This design was run with a modified .lib file in place of the original IHP SG13G2 PDK's. Gate delays, capacitances and power were changed (see the excerpt below), so these are not the results of the original IHP SG13G2. The PDK's .lef, .gds and wire RC files are unchanged.

===== src/rtl/result_write_arbiter.sv =====
// Round-robin arbiter sharing one frame-buffer write port among NUM_PARALLEL
// box_filter result lanes, each buffered in its own small FIFO with backpressure.
module result_write_arbiter #(
  parameter int NUM_PARALLEL      = 8,
  parameter int NUM_PARALLEL_BITS = 3,
  parameter int WIDTH_BITS        = 8,
  parameter int HEIGHT_BITS       = 8,
  parameter int FIFO_DEPTH_BITS   = 2
) (
  input  logic                                 clock,
  input  logic                                 not_reset,
  input  logic [NUM_PARALLEL-1:0]              iValid,
  input  logic [NUM_PARALLEL*WIDTH_BITS-1:0]   iCol,
  input  logic [NUM_PARALLEL*HEIGHT_BITS-1:0]  iRow,
  input  logic [NUM_PARALLEL-1:0]              iData,
  output logic [NUM_PARALLEL-1:0]              oReady,
  output logic [HEIGHT_BITS-1:0]               oX,
  output logic [WIDTH_BITS-1:0]                oY,
  output logic [2:0]                           oR,
  output logic [2:0]                           oG,
  output logic [2:0]                           oB,
  output logic                                 oWren,
  output logic [NUM_PARALLEL_BITS-1:0]         oGrant,
  output logic                                 oIdle,
  output logic [23:0]                          oWriteCount
);

  localparam int DEPTH   = 1 << FIFO_DEPTH_BITS;
  localparam int ENTRY_W = HEIGHT_BITS + WIDTH_BITS + 1;
  localparam logic [FIFO_DEPTH_BITS:0]   CNT_FULL = DEPTH;
  localparam logic [FIFO_DEPTH_BITS:0]   CNT_ONE  = 1;
  localparam logic [FIFO_DEPTH_BITS-1:0] PTR_ONE  = 1;
  localparam logic [NUM_PARALLEL_BITS-1:0] LANE_ONE = 1;

  // Entry layout: {row, col, data}
  logic [ENTRY_W-1:0]           mem     [NUM_PARALLEL][DEPTH];
  logic [FIFO_DEPTH_BITS-1:0]   wr_ptr  [NUM_PARALLEL];
  logic [FIFO_DEPTH_BITS-1:0]   rd_ptr  [NUM_PARALLEL];
  logic [FIFO_DEPTH_BITS:0]     count   [NUM_PARALLEL];

  logic [NUM_PARALLEL-1:0]      push;
  logic [NUM_PARALLEL-1:0]      pop;
  logic [NUM_PARALLEL-1:0]      nonempty;

  logic [NUM_PARALLEL_BITS-1:0] rr_ptr;
  logic [NUM_PARALLEL_BITS-1:0] search_idx;
  logic [NUM_PARALLEL_BITS-1:0] grant_idx_p0;
  logic                         grant_valid_p0;
  logic [ENTRY_W-1:0]           head_p0;

  always_comb begin
    for (int k = 0; k < NUM_PARALLEL; k++) begin
      oReady[k]   = (count[k] != CNT_FULL);
      nonempty[k] = (count[k] != '0);
      push[k]     = iValid[k] && oReady[k];
    end
  end

  // Scan offsets from farthest to nearest so the nearest non-empty lane
  // at or above rr_ptr is the one left standing.
  always_comb begin
    grant_valid_p0 = 1'b0;
    grant_idx_p0   = rr_ptr;
    search_idx     = rr_ptr;
    for (int i = NUM_PARALLEL - 1; i >= 0; i--) begin
      search_idx = rr_ptr + NUM_PARALLEL_BITS'(i);
      if (nonempty[search_idx]) begin
        grant_valid_p0 = 1'b1;
        grant_idx_p0   = search_idx;
      end
    end
  end

  always_comb begin
    for (int k = 0; k < NUM_PARALLEL; k++) begin
      pop[k] = grant_valid_p0 && (grant_idx_p0 == NUM_PARALLEL_BITS'(k));
    end
  end

  assign head_p0 = mem[grant_idx_p0][rd_ptr[grant_idx_p0]];

  always_ff @(posedge clock) begin
    for (int k = 0; k < NUM_PARALLEL; k++) begin
      if (push[k]) begin
        mem[k][wr_ptr[k]] <= {iRow[k*HEIGHT_BITS +: HEIGHT_BITS],
                              iCol[k*WIDTH_BITS +: WIDTH_BITS],
                              iData[k]};
      end
    end
  end

  always_ff @(posedge clock or negedge not_reset) begin
    if (!not_reset) begin
      for (int k = 0; k < NUM_PARALLEL; k++) begin
        wr_ptr[k] <= '0;
        rd_ptr[k] <= '0;
        count[k]  <= '0;
      end
    end else begin
      for (int k = 0; k < NUM_PARALLEL; k++) begin
        if (push[k]) wr_ptr[k] <= wr_ptr[k] + PTR_ONE;
        if (pop[k])  rd_ptr[k] <= rd_ptr[k] + PTR_ONE;
        case ({push[k], pop[k]})
          2'b10:   count[k] <= count[k] + CNT_ONE;
          2'b01:   count[k] <= count[k] - CNT_ONE;
          default: count[k] <= count[k];
        endcase
      end
    end
  end

  always_ff @(posedge clock or negedge not_reset) begin
    if (!not_reset) begin
      rr_ptr <= '0;
    end else if (grant_valid_p0) begin
      rr_ptr <= grant_idx_p0 + LANE_ONE;
    end
  end

  // ---- stage p0 -> output register ----
  always_ff @(posedge clock or negedge not_reset) begin
    if (!not_reset) begin
      oWren       <= 1'b0;
      oX          <= '0;
      oY          <= '0;
      oR          <= '0;
      oG          <= '0;
      oB          <= '0;
      oGrant      <= '0;
      oWriteCount <= '0;
    end else begin
      oWren <= grant_valid_p0;
      if (grant_valid_p0) begin
        oX          <= head_p0[ENTRY_W-1 -: HEIGHT_BITS];
        oY          <= head_p0[WIDTH_BITS:1];
        oR          <= {3{head_p0[0]}};
        oG          <= {3{head_p0[0]}};
        oB          <= {3{head_p0[0]}};
        oGrant      <= grant_idx_p0;
        oWriteCount <= oWriteCount + 24'd1;
      end
    end
  end

  assign oIdle = ~(|nonempty) && !oWren;

endmodule

===== config.mk =====
export PLATFORM = ihp-sg13g2
export DESIGN_NAME = result_write_arbiter
export DESIGN_NICKNAME = d
export VERILOG_FILES = /design/src/rtl/result_write_arbiter.sv
export SDC_FILE = /design/constraint.sdc
export NUM_CORES = 1
export LEC_CHECK = 0
export BUFFER_PORTS_ARGS = -buffer_cell sg13g2_buf_4
export CAP_MARGIN = 5
export CELL_PAD_IN_SITES_DETAIL_PLACEMENT = 0
export CELL_PAD_IN_SITES_GLOBAL_PLACEMENT = 2
export CORE_MARGIN = 24
export CORE_UTILIZATION = 46
export CTS_BUF_LIST = sg13g2_buf_8
export CTS_CLUSTER_SIZE = 5
export DETAILED_ROUTE_END_ITERATION = 10
export HOLD_SLACK_MARGIN = 0.12
export LIB_FILES = /design/modified/sg13g2_stdcell_typ_1p20V_25C.lib
export PLACE_DENSITY = 0.95
export SLEW_MARGIN = 15
export SYNTH_ARGS = -nofsm -noshare
export SYNTH_HDL_FRONTEND = slang
export SYNTH_SLANG_ARGS = --single-unit
export TNS_END_PERCENT = 1

===== constraint.sdc =====
create_clock -name clock -period 3.03 [get_ports clock]
set_input_delay 0.7575 -clock clock [delete_from_list [all_inputs] [get_ports clock]]
set_output_delay 0.7575 -clock clock [all_outputs]
set_load 0.005 [all_outputs]

===== ihp-sg13g2_excerpts/config.mk =====
# Some lines of ihp-sg13g2/config.mk
# A value set with ?= is a default, which the design's own settings replace.
export DONT_USE_CELLS += \
sg13g2_lgcp_1 \
sg13g2_sighold \
sg13g2_slgcp_1 \
sg13g2_dfrbp_2
export IO_PLACER_V ?= Metal2
export IO_PLACER_H ?= Metal3
export MIN_ROUTING_LAYER    ?= Metal2
export MAX_ROUTING_LAYER    ?= Metal5

===== ihp-sg13g2_excerpts/tech.lef =====
# Some lines of ihp-sg13g2/lef/sg13g2_tech.lef
LAYER Metal2
  TYPE ROUTING ;
  DIRECTION VERTICAL ;
  PITCH 0.48 ;
  WIDTH 0.20 ;
END Metal2
LAYER Metal3
  TYPE ROUTING ;
  DIRECTION HORIZONTAL ;
  PITCH 0.42 ;
  WIDTH 0.20 ;
END Metal3
LAYER Metal4
  TYPE ROUTING ;
  DIRECTION VERTICAL ;
  PITCH 0.48 ;
  WIDTH 0.20 ;
END Metal4
LAYER Metal5
  TYPE ROUTING ;
  DIRECTION HORIZONTAL ;
  PITCH 0.42 ;
  WIDTH 0.20 ;
END Metal5
# Some lines of ihp-sg13g2/lef/sg13g2_stdcell.lef
SITE CoreSite
  CLASS CORE ;
  SIZE 0.48 BY 3.78 ;
END CoreSite

===== ihp-sg13g2_excerpts/setRC.tcl =====
# Some lines of ihp-sg13g2/setRC.tcl
# Resistance in kohm and capacitance in pF, per um of wire. Final timing uses extracted values instead.
set_layer_rc -layer Metal2 -resistance 2.53519E-03 -capacitance 1.69121E-04
set_layer_rc -layer Metal3 -resistance 1.54329E-03 -capacitance 1.82832E-04
set_layer_rc -layer Metal4 -resistance 6.31424E-04 -capacitance 1.66454E-04
set_layer_rc -layer Metal5 -resistance 6.84051E-04 -capacitance 8.57431E-05
set_wire_rc -signal -resistance 2.07259E-03 -capacitance 1.73072E-04
set_wire_rc -clock -resistance 2.48603E-03 -capacitance 1.44812E-04

===== ihp-sg13g2_excerpts/modified/cells.lib =====
/* Modified .lib (not the original IHP SG13G2 values) */
/* Excerpt of the modified library that the flow read. Cells: for some kinds of gate, the type with
   the most instances after synthesis of run 1. It also covers part of the worst setup path after
   synthesis of run 1. Some of that path's arcs have their delay table, with only the index points
   near the path's slews and loads. Where several tables fit an arc's edges, the slowest sets its
   delay; tables that set no delay on this path are left out. The other tables are samples, cut to
   their first index points. Everything else is left out. */
/* /design/modified/sg13g2_stdcell_typ_1p20V_25C.lib (modified) */
library (sg13g2_stdcell_typ_1p20V_25C) {
  delay_model : table_lookup;
  capacitive_load_unit (1,pf);
  leakage_power_unit : "1pW";
  time_unit : "1ns";
  voltage_unit : "1V";
  nom_voltage : 1.2;
  power_lut_template (POWER_7x7ds1) {
    variable_1 : input_transition_time;
    variable_2 : total_output_net_capacitance;
  }
  lu_table_template (TIMING_DELAY_7x7ds1) {
    variable_1 : input_net_transition;
    variable_2 : total_output_net_capacitance;
  }
  power_lut_template (passive_POWER_7x1ds1) {
    variable_1 : input_transition_time;
  }
  cell (sg13g2_a221oi_1) {
    area : 14.5152;
    cell_leakage_power : 94.7136;
    pin (Y) {
      direction : "output";
      function : "!((A1*A2)+(B1*B2)+C1)";
      max_capacitance : 0.3;
      timing () {
        related_pin : "B1";
        timing_sense : negative_unate;
        timing_type : combinational;
        when : "(A1 * !A2 * B2 * !C1)";
        cell_rise (TIMING_DELAY_7x7ds1) {
          index_1 ("0.0186, 0.0966");
          index_2 ("0.001, 0.0234, 0.039");
          values ( \
            "0.099253, 0.308081, 0.451138", \
            "0.126989, 0.338988, 0.482666" \
          );
        }
      }
    }
    pin (A1) {
      direction : "input";
      capacitance : 0.00290722;
      rise_capacitance : 0.00288242;
      fall_capacitance : 0.00293201;
    }
    pin (A2) {
      direction : "input";
      capacitance : 0.00294242;
      rise_capacitance : 0.00298974;
      fall_capacitance : 0.00289511;
    }
    pin (B1) {
      direction : "input";
      capacitance : 0.00286604;
      rise_capacitance : 0.00285789;
      fall_capacitance : 0.00287419;
    }
    pin (B2) {
      direction : "input";
      capacitance : 0.00296018;
      rise_capacitance : 0.00302354;
      fall_capacitance : 0.00289682;
    }
    pin (C1) {
      direction : "input";
      capacitance : 0.00279878;
      rise_capacitance : 0.0028747;
      fall_capacitance : 0.00272286;
    }
  }
  cell (sg13g2_and2_1) {
    area : 9.072;
    cell_leakage_power : 100.455;
    pin (X) {
      direction : "output";
      function : "(A*B)";
      max_capacitance : 0.3;
      timing () {
        related_pin : "A";
        timing_sense : positive_unate;
        timing_type : combinational;
        cell_rise (TIMING_DELAY_7x7ds1) {
          index_1 ("0.0186, 0.0966");
          index_2 ("0.001, 0.0234, 0.039");
          values ( \
            "0.0470712, 0.0959082, 0.126937", \
            "0.0699259, 0.119454, 0.150429" \
          );
        }
      }
    }
    pin (A) {
      direction : "input";
      capacitance : 0.00180522;
      rise_capacitance : 0.0018065;
      fall_capacitance : 0.00180393;
    }
    pin (B) {
      direction : "input";
      capacitance : 0.00180065;
      rise_capacitance : 0.00183854;
      fall_capacitance : 0.00176275;
    }
  }
  cell (sg13g2_buf_1) {
    area : 7.2576;
    cell_leakage_power : 75.0156;
    pin (X) {
      direction : "output";
      function : "A";
      max_capacitance : 0.3;
      internal_power () {
        related_pin : "A";
        rise_power (POWER_7x7ds1) {
          index_1 ("0.0186, 0.0966, 0.174");
          index_2 ("0.001, 0.0234");
          values ( \
            "0.00485726, 0.00520576", \
            "0.00462659, 0.00491224", \
            "0.00465888, 0.00486843" \
          );
        }
      }
    }
    pin (A) {
      direction : "input";
      capacitance : 0.00185598;
      rise_capacitance : 0.00188004;
      fall_capacitance : 0.00183192;
    }
  }
  cell (sg13g2_buf_8) {
    area : 23.5872;
    pin (X) {
      direction : "output";
      function : "A";
      max_capacitance : 2.4;
      timing () {
        related_pin : "A";
        timing_sense : positive_unate;
        timing_type : combinational;
        cell_fall (TIMING_DELAY_7x7ds1) {
          index_1 ("0.0186, 0.0966");
          index_2 ("0.001, 0.1872");
          values ( \
            "0.0737577, 0.150443", \
            "0.117232, 0.195333" \
          );
        }
      }
    }
    pin (A) {
      direction : "input";
      capacitance : 0.00702394;
      rise_capacitance : 0.00714126;
      fall_capacitance : 0.00690663;
    }
  }
  cell (sg13g2_dfrbpq_1) {
    area : 48.9888;
    cell_leakage_power : 199.101;
    pin (Q) {
      direction : "output";
      function : "IQ";
      max_capacitance : 0.3;
      timing () {
        related_pin : "CLK";
        timing_sense : non_unate;
        timing_type : rising_edge;
        cell_fall (TIMING_DELAY_7x7ds1) {
          index_1 ("0.0186, 0.0966, 0.174");
          index_2 ("0.001, 0.0234, 0.039");
          values ( \
            "0.143485, 0.19448, 0.22667", \
            "0.178461, 0.229573, 0.261891", \
            "0.201975, 0.25306, 0.285342" \
          );
        }
      }
    }
    pin (CLK) {
      direction : "input";
      capacitance : 0.00193878;
      rise_capacitance : 0.00207854;
      fall_capacitance : 0.00177571;
      internal_power () {
        rise_power (passive_POWER_7x1ds1) {
          index_1 ("0.0186, 0.0966");
          values ( \
            "0.00695948, 0.00671611" \
          );
        }
      }
    }
    pin (D) {
      direction : "input";
      capacitance : 0.000993734;
      rise_capacitance : 0.000986671;
      fall_capacitance : 0.0010008;
    }
    pin (RESET_B) {
      direction : "input";
      capacitance : 0.00356066;
      rise_capacitance : 0.00356761;
      fall_capacitance : 0.00355487;
    }
    ff (IQ,IQN) {
      clear : "RESET_B'";
      clocked_on : "CLK";
      next_state : "D";
    }
  }
  cell (sg13g2_inv_1) {
    area : 5.4432;
    cell_leakage_power : 44.7323;
    pin (Y) {
      direction : "output";
      function : "!(A)";
      max_capacitance : 0.3;
      timing () {
        related_pin : "A";
        timing_sense : negative_unate;
        timing_type : combinational;
        cell_rise (TIMING_DELAY_7x7ds1) {
          index_1 ("0.0186, 0.0966, 0.174");
          index_2 ("0.001, 0.0234");
          values ( \
            "0.0197421, 0.081501", \
            "0.0382401, 0.122284", \
            "0.0474809, 0.154589" \
          );
        }
      }
    }
    pin (A) {
      direction : "input";
      capacitance : 0.00229396;
      rise_capacitance : 0.00233536;
      fall_capacitance : 0.00225257;
    }
  }
  cell (sg13g2_mux2_1) {
    area : 18.144;
    cell_leakage_power : 123.169;
    pin (X) {
      direction : "output";
      function : "(!S*A0)+(S*A1)";
      max_capacitance : 0.3;
      timing () {
        related_pin : "S";
        timing_sense : positive_unate;
        timing_type : combinational;
        when : "(!A0 * A1)";
        cell_fall (TIMING_DELAY_7x7ds1) {
          index_1 ("0.0186, 0.0966");
          index_2 ("0.001, 0.0234");
          values ( \
            "0.0671032, 0.107944", \
            "0.0860064, 0.126988" \
          );
        }
      }
      timing () {
        related_pin : "S";
        timing_sense : negative_unate;
        timing_type : combinational;
        when : "(A0 * !A1)";
        cell_fall (TIMING_DELAY_7x7ds1) {
          index_1 ("0.0186, 0.0966, 0.174");
          index_2 ("0.001, 0.0234, 0.039");
          values ( \
            "0.0859363, 0.126904, 0.149303", \
            "0.106635, 0.147558, 0.170033", \
            "0.119825, 0.160675, 0.183242" \
          );
        }
      }
      internal_power () {
        related_pin : "S";
        rise_power (POWER_7x7ds1) {
          index_1 ("0.0186, 0.0966, 0.174");
          index_2 ("0.001, 0.0234, 0.039");
          values ( \
            "0.00462915, 0.00482326, 0.00483728", \
            "0.00458257, 0.00476683, 0.00479662", \
            "0.00456666, 0.00471481, 0.00474623" \
          );
        }
      }
    }
    pin (A0) {
      direction : "input";
      capacitance : 0.00236347;
      rise_capacitance : 0.00239956;
      fall_capacitance : 0.00232737;
    }
    pin (A1) {
      direction : "input";
      capacitance : 0.00245192;
      rise_capacitance : 0.00248787;
      fall_capacitance : 0.00241597;
    }
    pin (S) {
      direction : "input";
      capacitance : 0.00429276;
      rise_capacitance : 0.0043321;
      fall_capacitance : 0.00425343;
    }
  }
  cell (sg13g2_mux4_1) {
    area : 38.1024;
    pin (X) {
      direction : "output";
      function : "(A0*(!S0*!S1))+(A1*(S0*!S1))+(A2*(!S0*S1))+(A3*(S0*S1))";
      max_capacitance : 0.3;
      timing () {
        related_pin : "A1";
        timing_sense : positive_unate;
        timing_type : combinational;
        cell_fall (TIMING_DELAY_7x7ds1) {
          index_1 ("0.0186, 0.0966");
          index_2 ("0.001, 0.0234");
          values ( \
            "0.100306, 0.14962", \
            "0.119248, 0.168603" \
          );
        }
      }
    }
    pin (A0) {
      direction : "input";
      capacitance : 0.00236504;
      rise_capacitance : 0.002402;
      fall_capacitance : 0.00232808;
    }
    pin (A1) {
      direction : "input";
      capacitance : 0.00234578;
      rise_capacitance : 0.00238047;
      fall_capacitance : 0.0023111;
    }
    pin (A2) {
      direction : "input";
      capacitance : 0.00236389;
      rise_capacitance : 0.00239938;
      fall_capacitance : 0.0023284;
    }
    pin (A3) {
      direction : "input";
      capacitance : 0.00241639;
      rise_capacitance : 0.00245088;
      fall_capacitance : 0.00238189;
    }
    pin (S0) {
      direction : "input";
      capacitance : 0.00701146;
      rise_capacitance : 0.00835606;
      fall_capacitance : 0.00566687;
    }
    pin (S1) {
      direction : "input";
      capacitance : 0.00426534;
      rise_capacitance : 0.0043123;
      fall_capacitance : 0.00421838;
    }
  }
  cell (sg13g2_nand2_1) {
    area : 7.2576;
    cell_leakage_power : 50.3723;
    pin (Y) {
      direction : "output";
      function : "!(A*B)";
      max_capacitance : 0.3;
      timing () {
        related_pin : "A";
        timing_sense : negative_unate;
        timing_type : combinational;
        cell_rise (TIMING_DELAY_7x7ds1) {
          index_1 ("0.0186, 0.0966");
          index_2 ("0.001, 0.0234");
          values ( \
            "0.0172657, 0.0660138", \
            "0.0332163, 0.0984299" \
          );
        }
      }
    }
    pin (A) {
      direction : "input";
      capacitance : 0.00196243;
      rise_capacitance : 0.0019908;
      fall_capacitance : 0.00193407;
    }
    pin (B) {
      direction : "input";
      capacitance : 0.00202512;
      rise_capacitance : 0.0021053;
      fall_capacitance : 0.00194494;
    }
  }
  cell (sg13g2_nor2_1) {
    area : 7.2576;
    cell_leakage_power : 33.9986;
    pin (Y) {
      direction : "output";
      function : "!(A+B)";
      max_capacitance : 0.3;
    }
    pin (A) {
      direction : "input";
      capacitance : 0.00276702;
      rise_capacitance : 0.00274108;
      fall_capacitance : 0.00279295;
    }
    pin (B) {
      direction : "input";
      capacitance : 0.00265634;
      rise_capacitance : 0.00272342;
      fall_capacitance : 0.00258926;
    }
  }
  cell (sg13g2_nor2_2) {
    area : 10.8864;
    pin (Y) {
      direction : "output";
      function : "!(A+B)";
      max_capacitance : 0.3;
      timing () {
        related_pin : "A";
        timing_sense : negative_unate;
        timing_type : combinational;
        cell_rise (TIMING_DELAY_7x7ds1) {
          index_1 ("0.0186, 0.0966, 0.174");
          index_2 ("0.001, 0.0234, 0.039");
          values ( \
            "0.0267883, 0.072218, 0.103061", \
            "0.0426551, 0.0930906, 0.124475", \
            "0.0507215, 0.109296, 0.142511" \
          );
        }
      }
    }
    pin (A) {
      direction : "input";
      capacitance : 0.00528102;
      rise_capacitance : 0.00523942;
      fall_capacitance : 0.00532263;
    }
    pin (B) {
      direction : "input";
      capacitance : 0.00509993;
      rise_capacitance : 0.00523352;
      fall_capacitance : 0.00496633;
    }
  }
  cell (sg13g2_o21ai_1) {
    area : 9.072;
    cell_leakage_power : 83.5824;
    pin (Y) {
      direction : "output";
      function : "!((A1+A2)*B1)";
      max_capacitance : 0.3;
      timing () {
        related_pin : "A1";
        timing_sense : negative_unate;
        timing_type : combinational;
        cell_rise (TIMING_DELAY_7x7ds1) {
          index_1 ("0.0186, 0.0966");
          index_2 ("0.001, 0.0234");
          values ( \
            "0.0421101, 0.140885", \
            "0.0600694, 0.1613" \
          );
        }
      }
    }
    pin (A1) {
      direction : "input";
      capacitance : 0.00289953;
      rise_capacitance : 0.00297919;
      fall_capacitance : 0.00281987;
    }
    pin (A2) {
      direction : "input";
      capacitance : 0.00287292;
      rise_capacitance : 0.00303368;
      fall_capacitance : 0.00271215;
    }
    pin (B1) {
      direction : "input";
      capacitance : 0.00276028;
      rise_capacitance : 0.00283767;
      fall_capacitance : 0.00268289;
    }
  }
  cell (sg13g2_or2_1) {
    area : 9.072;
    cell_leakage_power : 90.767;
    pin (X) {
      direction : "output";
      function : "(A+B)";
      max_capacitance : 0.3;
    }
    pin (A) {
      direction : "input";
      capacitance : 0.00162938;
      rise_capacitance : 0.00162314;
      fall_capacitance : 0.00163561;
    }
    pin (B) {
      direction : "input";
      capacitance : 0.0015161;
      rise_capacitance : 0.00155031;
      fall_capacitance : 0.00148188;
    }
  }
  cell (sg13g2_or3_1) {
    area : 12.7008;
    pin (X) {
      direction : "output";
      function : "(A+B+C)";
      max_capacitance : 0.3;
      timing () {
        related_pin : "A";
        timing_sense : positive_unate;
        timing_type : combinational;
        cell_fall (TIMING_DELAY_7x7ds1) {
          index_1 ("0.0186, 0.0966");
          index_2 ("0.001, 0.0234");
          values ( \
            "0.107702, 0.168406", \
            "0.129578, 0.190408" \
          );
        }
      }
    }
    pin (A) {
      direction : "input";
      capacitance : 0.00171219;
      rise_capacitance : 0.00171917;
      fall_capacitance : 0.00170522;
    }
    pin (B) {
      direction : "input";
      capacitance : 0.00166824;
      rise_capacitance : 0.00169249;
      fall_capacitance : 0.00164398;
    }
    pin (C) {
      direction : "input";
      capacitance : 0.00158603;
      rise_capacitance : 0.0016496;
      fall_capacitance : 0.00152247;
    }
  }
  cell (sg13g2_tiehi) {
    area : 7.2576;
    cell_leakage_power : 33.0977;
    pin (L_HI) {
      direction : "output";
      function : "1";
    }
  }
  cell (sg13g2_xnor2_1) {
    area : 14.5152;
    cell_leakage_power : 111.017;
    pin (Y) {
      direction : "output";
      function : "!(A^B)";
      max_capacitance : 0.3;
      timing () {
        related_pin : "A";
        timing_sense : non_unate;
        timing_type : combinational;
        cell_rise (TIMING_DELAY_7x7ds1) {
          index_1 ("0.0186, 0.0966, 0.174");
          index_2 ("0.001, 0.0234, 0.039");
          values ( \
            "0.0456927, 0.156589, 0.232131", \
            "0.0688278, 0.18361, 0.259458", \
            "0.0831996, 0.206948, 0.283452" \
          );
        }
      }
    }
    pin (A) {
      direction : "input";
      capacitance : 0.00460987;
      rise_capacitance : 0.00463708;
      fall_capacitance : 0.00458265;
    }
    pin (B) {
      direction : "input";
      capacitance : 0.00417241;
      rise_capacitance : 0.00418988;
      fall_capacitance : 0.00415495;
    }
  }
}

Results with the modified .lib:
# [Use of the excerpt's cells after synthesis of run 1]
[synth_cell_usage] cell_type="dfrbpq_1" n=648 total_area_um2=31744.7
[synth_cell_usage] cell_type="mux2_1" n=599 total_area_um2=10868.3
[synth_cell_usage] cell_type="buf_1" n=289 total_area_um2=2097.4
[synth_cell_usage] cell_type="inv_1" n=126 total_area_um2=685.8
[synth_cell_usage] cell_type="mux4_1" n=113 total_area_um2=4305.6
[synth_cell_usage] cell_type="nand2_1" n=100 total_area_um2=725.8
[synth_cell_usage] cell_type="o21ai_1" n=93 total_area_um2=843.7
[synth_cell_usage] cell_type="nor2_1" n=82 total_area_um2=595.1
[synth_cell_usage] cell_type="a221oi_1" n=67 total_area_um2=972.5
[synth_cell_usage] cell_type="xnor2_1" n=58 total_area_um2=841.9
[synth_cell_usage] cell_type="buf_8" n=25 total_area_um2=589.7
[synth_cell_usage] cell_type="or2_1" n=24 total_area_um2=217.7
[synth_cell_usage] cell_type="and2_1" n=12 total_area_um2=108.9
[synth_cell_usage] cell_type="or3_1" n=11 total_area_um2=139.7
[synth_cell_usage] cell_type="nor2_2" n=1 total_area_um2=10.9
[synth_cell_usage] cell_type="tiehi" n=1 total_area_um2=7.3
[synth_cell_usage] cell_type="types not in the excerpt (23)" n=400 total_area_um2=4449.6
[synth_cell_usage] cell_type="total" n=2649 total_area_um2=59204.6

# [Cell delays on the worst setup path before layout of run 1]
# No wires, ideal clock.
[synth_path_start] path_kind="reg-to-reg" launch_clock_arrival_ns=0.0000
[synth_arcs] cell_type="dfrbpq_1" arc="CLK -> Q" edge_in_out="rise -> fall" input_slew_ns=0.0000 load_cap_pF=0.0069 arc_delay_ns=0.1486 t_out_ns=0.1486
[synth_arcs] cell_type="buf_8" arc="A -> X" edge_in_out="fall -> fall" input_slew_ns=0.0292 load_cap_pF=0.0188 arc_delay_ns=0.0870 t_out_ns=0.2356
[synth_arcs] cell_type="or3_1" arc="A -> X" edge_in_out="fall -> fall" input_slew_ns=0.0269 load_cap_pF=0.0029 arc_delay_ns=0.1152 t_out_ns=0.3508
[synth_arcs] cell_type="buf_4" arc="A -> X" edge_in_out="fall -> fall" input_slew_ns=0.0276 load_cap_pF=0.0163 arc_delay_ns=0.0906 t_out_ns=0.4414
[synth_arcs] cell_type="mux4_1" arc="A1 -> X" edge_in_out="fall -> fall" input_slew_ns=0.0326 load_cap_pF=0.0029 arc_delay_ns=0.1079 t_out_ns=0.5493
[synth_arcs] cell_type="buf_4" arc="A -> X" edge_in_out="fall -> fall" input_slew_ns=0.0237 load_cap_pF=0.0164 arc_delay_ns=0.0884 t_out_ns=0.6377
[synth_arcs] cell_type="nor2_2" arc="A -> Y" edge_in_out="fall -> rise" input_slew_ns=0.0325 load_cap_pF=0.0060 arc_delay_ns=0.0400 t_out_ns=0.6777
[synth_arcs] cell_type="a21oi_2" arc="A2 -> Y" edge_in_out="rise -> fall" input_slew_ns=0.0302 load_cap_pF=0.0116 arc_delay_ns=0.0703 t_out_ns=0.7480
[synth_arcs] cell_type="or3_2" arc="A -> X" edge_in_out="fall -> fall" input_slew_ns=0.0611 load_cap_pF=0.0069 arc_delay_ns=0.1569 t_out_ns=0.9049
[synth_arcs] cell_type="buf_8" arc="A -> X" edge_in_out="fall -> fall" input_slew_ns=0.0381 load_cap_pF=0.0087 arc_delay_ns=0.0878 t_out_ns=0.9927
[synth_arcs] cell_type="a221oi_1" arc="B1 -> Y" edge_in_out="fall -> rise" input_slew_ns=0.0230 load_cap_pF=0.0032 arc_delay_ns=0.1210 t_out_ns=1.1137
[synth_arcs] cell_type="buf_4" arc="A -> X" edge_in_out="rise -> rise" input_slew_ns=0.1138 load_cap_pF=0.0320 arc_delay_ns=0.1696 t_out_ns=1.2833
[synth_arcs] cell_type="mux2_1" arc="S -> X" edge_in_out="rise -> fall" input_slew_ns=0.0606 load_cap_pF=0.0043 arc_delay_ns=0.1031 t_out_ns=1.3864
[synth_arcs] cell_type="mux2_1" arc="A0 -> X" edge_in_out="fall -> fall" input_slew_ns=0.0242 load_cap_pF=0.0069 arc_delay_ns=0.0738 t_out_ns=1.4602
[synth_arcs] cell_type="buf_8" arc="A -> X" edge_in_out="fall -> fall" input_slew_ns=0.0288 load_cap_pF=0.0166 arc_delay_ns=0.0859 t_out_ns=1.5462
[synth_arcs] cell_type="buf_16" arc="A -> X" edge_in_out="fall -> fall" input_slew_ns=0.0260 load_cap_pF=0.0516 arc_delay_ns=0.0885 t_out_ns=1.6347
[synth_arcs] cell_type="buf_16" arc="A -> X" edge_in_out="fall -> fall" input_slew_ns=0.0302 load_cap_pF=0.0425 arc_delay_ns=0.0890 t_out_ns=1.7237
[synth_arcs] cell_type="mux2_1" arc="S -> X" edge_in_out="fall -> fall" input_slew_ns=0.0284 load_cap_pF=0.0029 arc_delay_ns=0.0729 t_out_ns=1.7966
[synth_arcs] cell_type="a221oi_1" arc="A2 -> Y" edge_in_out="fall -> rise" input_slew_ns=0.0216 load_cap_pF=0.0030 arc_delay_ns=0.1434 t_out_ns=1.9400
[synth_arcs] cell_type="a21oi_1" arc="A2 -> Y" edge_in_out="rise -> fall" input_slew_ns=0.1141 load_cap_pF=0.0029 arc_delay_ns=0.0892 t_out_ns=2.0293
[synth_arcs] cell_type="a221oi_1" arc="B2 -> Y" edge_in_out="fall -> rise" input_slew_ns=0.0560 load_cap_pF=0.0010 arc_delay_ns=0.1259 t_out_ns=2.1552
[synth_path_end] arrival_time_ns=2.1552 required_ns=2.9019 path_slack_ns=0.7467

Results with the modified .lib:
==> qor.yml, run 1 <==
yosys:
  synth_most_common_cell: "dfrbpq_1"
  yosys_warnings: 1
  yosys-top-cells-count: "dfrbpq_1, mux2_1, buf_1, inv_1, mux4_1"
  syn_area_per_cell_um2: 22.4
  yosysUniqueCellTypes: 39
  ys_ff_latch: 648
  synth_flop_cell: "dfrbpq_1"
  yosys.area.top_type: "dfrbpq_1"
  synth_top_area_share_pct: 53.6
  syn_inst: 2649
  synth_top_cells_by_area: "dfrbpq_1, mux2_1, mux4_1"
  syn_area_mm2: 0.0592
  ys_seq_area_share_pct: 53.6
global_routing:
  grt_use_total_pct: 9.65
  grt_pass1_wl_mm: 182
  grt_start_max_net_pins: 17
  grt_pass1_vias: 22600
  grt_antenna_before_repair: 1
  overflow: 0
sta:
  post-route-period-util_pct: 94.4
  tightest_slew_ns: 0.752
  finalClockSkew_ns: 0.0174
  setup_viol: 0
  rsz0062_at_grt: "false"
  fin_crit_ns: 2.86
  slew_headroom_pct: 70.0
  slew_violations: 0
  max_clock_freq_mhz: 350
  drv_fanout: 1
  final-hold-violation-count: 0
  setup-tns-final_ns: 0
setup_path:
  cp-end-kind: "flop"
  cp.arrival_ns: 3.22
  start_kind: "flop"
  worstSetupPathType: "reg -> reg"
  critPathMaxFanout: 8
  required_ns: 3.39
die:
  rows: 94
  nWellTaps: 0
  num_io_pins: 208
  core_area_mm2: 0.127
  start_util_pct: 46.5
  design.die.area_mm2: 0.165
  die_w_um: 407
  die_h_um: 407
finish:
  instances_no_fill: 3403
  antennaDiodeCount: 0
  layout-drive-gt1-share_pct: 13.3
  area_growth_syn_to_layout_pct: 15.3
  fill_cells: 6584
  fin_nets: 3548
cts:
  cts.sinks: 648
  cts-buffers-inserted: 179
  tritoncts: "built"
  clock_path_buffers: 4
  root_buffer: "buf_8"
  worstSkewPairLatency_ns: 0.51
  postCtsHoldBufs: 0
  path_clk_slew_ns: 0.03
  cts_max_level: 5
routing:
  drt_pre_antenna_iters: 5
  antenna_left: 0
  drt_iter0_markers: 1031
  wirelength_mm: 124
  post-route-drc-count: 0
  dr_total_vias: 21000
  via_per_inst: 6.18
  wl_per_cell_um: 36.6
placement:
  dp_hpwl_mm: 98.3
  numPortBuffers: 207
  place_congestion: 0.509
  placedCellCount: 3219
job:
  drv_cap: 0
worst_hold_path:
  worst_hold_path_type: "reg -> reg"
status:
  violations: "max-fanout violations"
  status: "finished with violations"
cells in the final DEF, fill, tap and decap left out, types with 48 or more instances in the layout:
cell type  count
inv_1        126
nand2_1      100
nor2_1        82
o21ai_1       93
dfrbpq_1     648
xnor2_1       58
tiehi        544
nor3_1        52
buf_1        185
mux2_1       599
buf_4        210
mux4_1       113
buf_2         48
buf_8        181
a221oi_1      67
layer usage:
metal | routed length [um] | vias to the layer above | GRT usage, %
Metal3 | 57700 | 398 | 16.3
Metal2 | 63400 | 9847 | 22.5
Metal5 | 308 | - | 0.0718
Metal4 | 3070 | 13 | 0.278
Metal1 | - | 10800 | -
cell families after synthesis:
group / after synthesis / synth area share, %
XOR/XNOR: 84 / 2.06
AND/OR/NAND/NOR: 420 / 6.29
other: 1 / 0.0123
buffers and inverters: 542 / 7.95
flip-flops: 648 / 53.6
multiplexers: 712 / 25.6
AO/OA/AOI/OAI: 242 / 4.44
flip-flops by register name (all words and copies together), names as in the netlist, 3 cells and up:
signal and cells:
rd_ptr 16, wr_ptr 16, oY 8, rr_ptr 3
count 24, oWriteCount 24, mem 544, oX 8
oGrant 3
what timing repair did:
action,4_1_cts,5_1_grt
pin swaps,1,4
setup buffers,2,0
hold endpoints to repair,0,0
setup endpoints to repair,17,17
gates resized for setup,0,15
per-stage QoR:
stage	cell area (um2)	setup slack (ns)	utilization [%]	hold WS, ns
final	68300	0.170	53.6	0.246
after global routing	68300	0.00509	53.6	0.260
after CTS	68200	0.118	53.6	0.251
after detailed placement	63900	-0.152	50.2	0.241
after global placement	63900	-0.0512	50.2	0.239
after floorplan	63100	0.747	-	0.228
critical path, cell delays in order, from the launching register on:
cell      delay (ns)
dfrbpq_1        0.26
buf_4           0.20
buf_1           0.16
nor4_2          0.04
a21oi_1         0.11
o21ai_1         0.05
a221oi_1        0.21
a21o_1          0.15
a221oi_1        0.10
buf_2           0.17
nand3b_1        0.11
o21ai_1         0.15
mux2_1          0.13
buf_2           0.14
buf_1           0.30
a21oi_1         0.24
a221oi_1        0.20
worst paths after layout:
check | slack (ns) | from | endpoint | depth (start not counted)
hold reg to reg | 0.25 | rd_ptr[1] | rd_ptr[1] | 1
max in group asynchronous | 1.74 | not_reset | count[3] | 4
min in group asynchronous | 0.63 | not_reset | rd_ptr[4] | 2
setup / recovery | 0.17 | rr_ptr[1] | oY[1] | 16
hold / removal | 0.25 | rd_ptr[1] | rd_ptr[1] | 1
setup reg to reg | 0.17 | rr_ptr[1] | oY[1] | 16
layout make-up:
class / instances / area [um2] / area share, %
multi-input combinational: 1458 / 22800 / 33.3
timing repair buffer: 443 / 4830 / 7.07
clock inverter: 1 / 7.26 / 0.0106
sequential: 648 / 31700 / 46.5
inverter: 128 / 715 / 1.05
clock buffer: 181 / 4270 / 6.25
tie: 544 / 3950 / 5.78
Power of run 1 is not shown: default switching activity piles up to over one toggle a cycle in this logic, so the estimate is an artifact.
==> run 2, diff against run 1 <==
- BUFFER_PORTS_ARGS: -buffer_cell sg13g2_buf_4 -> not set
- CORE_UTILIZATION: 46 -> 47
- DONT_BUFFER_PORTS: not set -> 1
- PLACE_DENSITY: 0.95 -> 0.94
Results with the modified .lib:
==> run 2 against run 1 <==
  * The flow still finishes with violations (max-fanout violations)
  * Largest cell class unchanged
  * First-iteration DRC count shrank 13%
  * Utilization shrank 1.3 points
  * Final area shrank 4.5%
  * Critical path depth shrank 1
  * Count of clock-buffer cells in the layout is the same
  * Worst setup slack gained 0.027 ns
==> qor.yml, run 2 (synthesized netlist as in run 1, its figures left out) <==
status:
  status: "finished with violations"
  violations: "max-fanout violations"
die:
  start_util_pct: 47.5
  rows: 93
  die_w_um: 403
  nWellTaps: 0
  num_io_pins: 208
  design.die.area_mm2: 0.162
  core_area_mm2: 0.125
  die_h_um: 403
worst_hold_path:
  worst_hold_path_type: "reg -> reg"
finish:
  fin_nets: 3333
  antennaDiodeCount: 0
  fin_util_pct: 52.3
  layout_common_cells: "dfrbpq_1, mux2_1, tiehi"
  largest_reg_flops: 544
  layout-drive-gt1-share_pct: 7.69
  fill_cells: 6449
  area_growth_syn_to_layout_pct: 10.1
  layout_commonest_cell: "dfrbpq_1"
cts:
  cts_max_level: 5
  path_clk_slew_ns: 0.03
  root_buffer: "buf_8"
  clock_path_buffers: 4
  cts.sinks: 648
  worstSkewPairLatency_ns: 0.50
  tritoncts: "built"
  cts-buffers-inserted: 179
  postCtsHoldBufs: 0
sta:
  max_clock_freq_mhz: 353
  finalClockSkew_ns: 0.0189
  setup_viol: 0
  final-hold-violation-count: 0
  tightest_slew_ns: 0.743
  fin_crit_ns: 2.83
  slew_violations: 0
  post-route-period-util_pct: 93.5
  worst_hold_slack_ns: 0.253
  setup-tns-final_ns: 0
  slew_headroom_pct: 70.4
  drv_fanout: 1
setup_path:
  critPathSlowestCell: "a22oi_1"
  required_ns: 3.38
  start_kind: "flop"
  cp_common_cell: "a221oi_1"
  cp-end-kind: "flop"
  cp.arrival_ns: 3.18
  worstSetupPathType: "reg -> reg"
  path_buf_inv: 4
  critPathMaxFanout: 8
  slowest_delay_ns: 0.31
  crit_chain: "buf_1, nor2b_1, a221oi_1, nor4_1, and4_1, nor2_1, a221oi_1, mux2_1, mux2_1, buf_4, buf_2, buf_1, mux4_1, a22oi_1, a221oi_1"
  cp_top_family: "compound AO/OA/AOI/OAI gates"
routing:
  dr_total_vias: 20400
  drt_iter0_markers: 900
  wl_per_cell_um: 38.6
  via_per_inst: 6.40
  wirelength_mm: 123
  drt_pre_antenna_iters: 5
  antenna_left: 0
  post-route-drc-count: 0
placement:
  numPortBuffers: 0
  place_congestion: 0.507
  dp_hpwl_mm: 95.6
global_routing:
  grt_pass1_vias: 21600
  grt_pass1_wl_mm: 178
  grt_start_max_net_pins: 105
  grt_antenna_before_repair: 0
  grt_use_total_pct: 9.75
  overflow: 0
job:
  drv_cap: 0
## run 2: what timing repair did
action	in CTS	in global routing
setup buffers	0	3
pin swaps	0	2
gates resized for setup	1	13
endpoints found under the setup margin	2	17
## run 2: worst reg2reg max path, stage by stage, from the launching register on
cell and delay, ns:
dfrbpq_1 0.25, buf_1 0.21, nor2b_1 0.12, a221oi_1 0.14, nor4_1 0.16, and4_1 0.15
nor2_1 0.03, a221oi_1 0.21, mux2_1 0.10, mux2_1 0.16, buf_4 0.21, buf_2 0.20
buf_1 0.17, mux4_1 0.09, a22oi_1 0.31, a221oi_1 0.16
## run 2: cell type report
class	instances	area [um2]	area share, %
clock inverters	1	7.26	0.0111
tie cells	544	3950	6.06
flip-flops and latches	648	31700	48.7
inverters	128	715	1.10
clock buffers	181	4270	6.55
repair buffers	228	1750	2.68
multi-input cells	1458	22800	34.9
## run 2: final timing paths
| path | startpoint | end | slack, ns | cells after the start |
|---|---|---|---|---|
| setup / recovery | rr_ptr[1] | oY[0] | 0.20 | 15 |
| hold / removal | mem[3][16] | mem[3][16] | 0.25 | 1 |
| setup reg to reg | rr_ptr[1] | oY[0] | 0.20 | 15 |
| hold reg to reg | mem[3][16] | mem[3][16] | 0.25 | 1 |
| max in group asynchronous | not_reset | oY[0] | 2.54 | 0 |
| min in group asynchronous | not_reset | oWriteCount[22] | 0.36 | 0 |
## run 2: per-layer routing
metal   wire length [um]  track usage, %  vias to the layer above
Metal5                 8               0                        -
Metal4              2120          0.0416                        2
Metal2             62100            22.4                     9653
Metal1                 -               -                    10400
Metal3             58900            17.0                      389
## run 2: through the flow
stage | setup slack (ns) | instance area, um2 | instances
after global routing | -0.0148 | 65200 | 3188
after CTS | -0.00263 | 65100 | 3185
after detailed placement | 0.0152 | 60900 | 3003
final | 0.197 | 65200 | 3188
after global placement | 0.0996 | 60900 | 3003
after floorplan | 0.747 | 63100 | 3192
Power of run 2 is left out for the same reason.
==> run 3, diff against run 2 <==
- CORE_UTILIZATION: 47 -> 46
- CTS_BUF_LIST: sg13g2_buf_8 -> sg13g2_buf_4 sg13g2_buf_8 sg13g2_buf_16
- PLACE_DENSITY: 0.94 -> 0.93
- REMOVE_ABC_BUFFERS: not set -> 1
Results with the modified .lib:
==> run 3 against run 2 <==
  * Global-route usage is 0.31 points higher
  * Final cell count shrank 0.44%
  * Largest cell class unchanged
  * Highest routed layer unchanged
  * The run still ends with max-fanout violations unresolved
  * Wire length is 5.5% higher
==> qor.yml, run 3 (synthesized netlist as in run 1, its figures left out) <==
sta:
  max_clock_freq_mhz: 341
  rsz0062_at_grt: "true"
  tightest_slew_ns: 0.739
  setup-tns-final_ns: 0
  final-hold-violation-count: 0
  setup_viol: 0
  post-route-period-util_pct: 96.9
  fin_ws_ns: 0.0940
  slew_violations: 0
  finalClockSkew_ns: 0.0126
  fin_crit_ns: 2.94
  slew_headroom_pct: 70.5
  drv_fanout: 1
routing:
  via_per_inst: 6.50
  post-route-drc-count: 0
  drt_iter0_markers: 1028
  drt_pre_antenna_iters: 5
  antenna_left: 0
  wirelength_mm: 130
  dr_total_vias: 20600
  wl_per_cell_um: 40.9
finish:
  fill_cells: 6343
  antennaDiodeCount: 0
  layout_commonest_cell: "dfrbpq_1"
  area_growth_syn_to_layout_pct: 16.7
  fin_nets: 3319
  largest_reg_flops: 544
  layout-drive-gt1-share_pct: 7.91
  layout_common_cells: "dfrbpq_1, mux2_1, tiehi"
job:
  drv_cap: 0
setup_path:
  worstSetupPathType: "reg -> reg"
  start_kind: "flop"
  critPathMaxFanout: 8
  required_ns: 3.34
  r2r_start: "rr_ptr[1]"
  cp-end-kind: "flop"
  cp.arrival_ns: 3.24
  critical_path.startpoint: "rr_ptr[1]"
cts:
  clock_path_buffers: 4
  cts_max_level: 5
  cts.sinks: 648
  root_buffer: "buf_16"
  postCtsSetupBuffers: 0
  cts-buffers-inserted: 179
  worstSkewPairLatency_ns: 0.45
  path_clk_slew_ns: 0.03
  tritoncts: "built"
global_routing:
  grt_pass1_vias: 21800
  grt_pass1_wl_mm: 186
  grt_start_max_net_pins: 105
  overflow: 0
  grt_antenna_before_repair: 1
  grt_use_total_pct: 10.1
worst_hold_path:
  hold_path_startpoint: "mem[0][33]"
  worst_hold_path_type: "reg -> reg"
placement:
  place_congestion: 0.516
  dpl_worst_slack_ns: 0.0129
  numPortBuffers: 0
  dp_hpwl_mm: 99.3
die:
  nWellTaps: 0
  die_h_um: 407
  core_area_mm2: 0.127
  rows: 94
  design.die.area_mm2: 0.165
  die_w_um: 407
  num_io_pins: 208
  start_util_pct: 46.5
status:
  violations: "max-fanout violations"
  status: "finished with violations"
run 3: worst max-delay path, stage by stage, from the launching register on:
cell	delay [ns]
dfrbpq_1	0.30
buf_2	0.21
buf_2	0.13
mux2_1	0.12
mux2_1	0.10
a221oi_1	0.21
nor3_1	0.05
a221oi_1	0.21
buf_2	0.21
mux2_1	0.18
buf_2	0.22
buf_2	0.20
mux2_1	0.12
a221oi_1	0.18
a21oi_2	0.16
a221oi_1	0.19
run 3: what timing repair did:
item	CTS	global route
setup endpoints to repair	1	17
cloned	0	0
hold buffers	0	0
resized for setup	1	23
run 3: worst paths after layout:
kind	to	slack [ns]	cells past startpoint
min reg2reg	mem[0][33]	0.25	1
max in group asynchronous	oY[0]	2.53	0
min	mem[0][33]	0.25	1
max reg2reg	oY[6]	0.09	15
min in group asynchronous	oWriteCount[10]	0.41	0
max	oY[6]	0.09	15
run 3: per-layer routing:
| metal | GRT usage [%] | routed length [um] | up-vias |
|---|---|---|---|
| Metal5 | 0 | 68 | - |
| Metal4 | 0.501 | 4170 | 18 |
| Metal3 | 17.5 | 61800 | 523 |
| Metal2 | 22.8 | 63900 | 9743 |
| Metal1 | - | - | 10300 |
run 3: stage by stage:
step | area, um2 | instances | util [%] | hold slack [ns]
6_report | 69100 | 3174 | 54.2 | 0.252
5_1_grt | 69100 | 3174 | 54.2 | 0.256
2_1_floorplan | 59200 | 2778 | - | 0.228
4_1_cts | 69000 | 3174 | 54.2 | 0.253
3_5_place_dp | 60800 | 2992 | 47.7 | 0.247
3_3_place_gp | 60800 | 2992 | 47.7 | 0.243
run 3: cell type report:
class | count | area [um2] | area share (%)
clock buffer | 181 | 8210 | 11.9
clock inverter | 1 | 7.26 | 0.0105
inverter | 128 | 715 | 1.03
multi-input combinational | 1458 | 22800 | 33.0
sequential | 648 | 31700 | 46.0
tie | 544 | 3950 | 5.72
timing repair buffer | 214 | 1650 | 2.39
Power of run 3 is left out for the same reason.
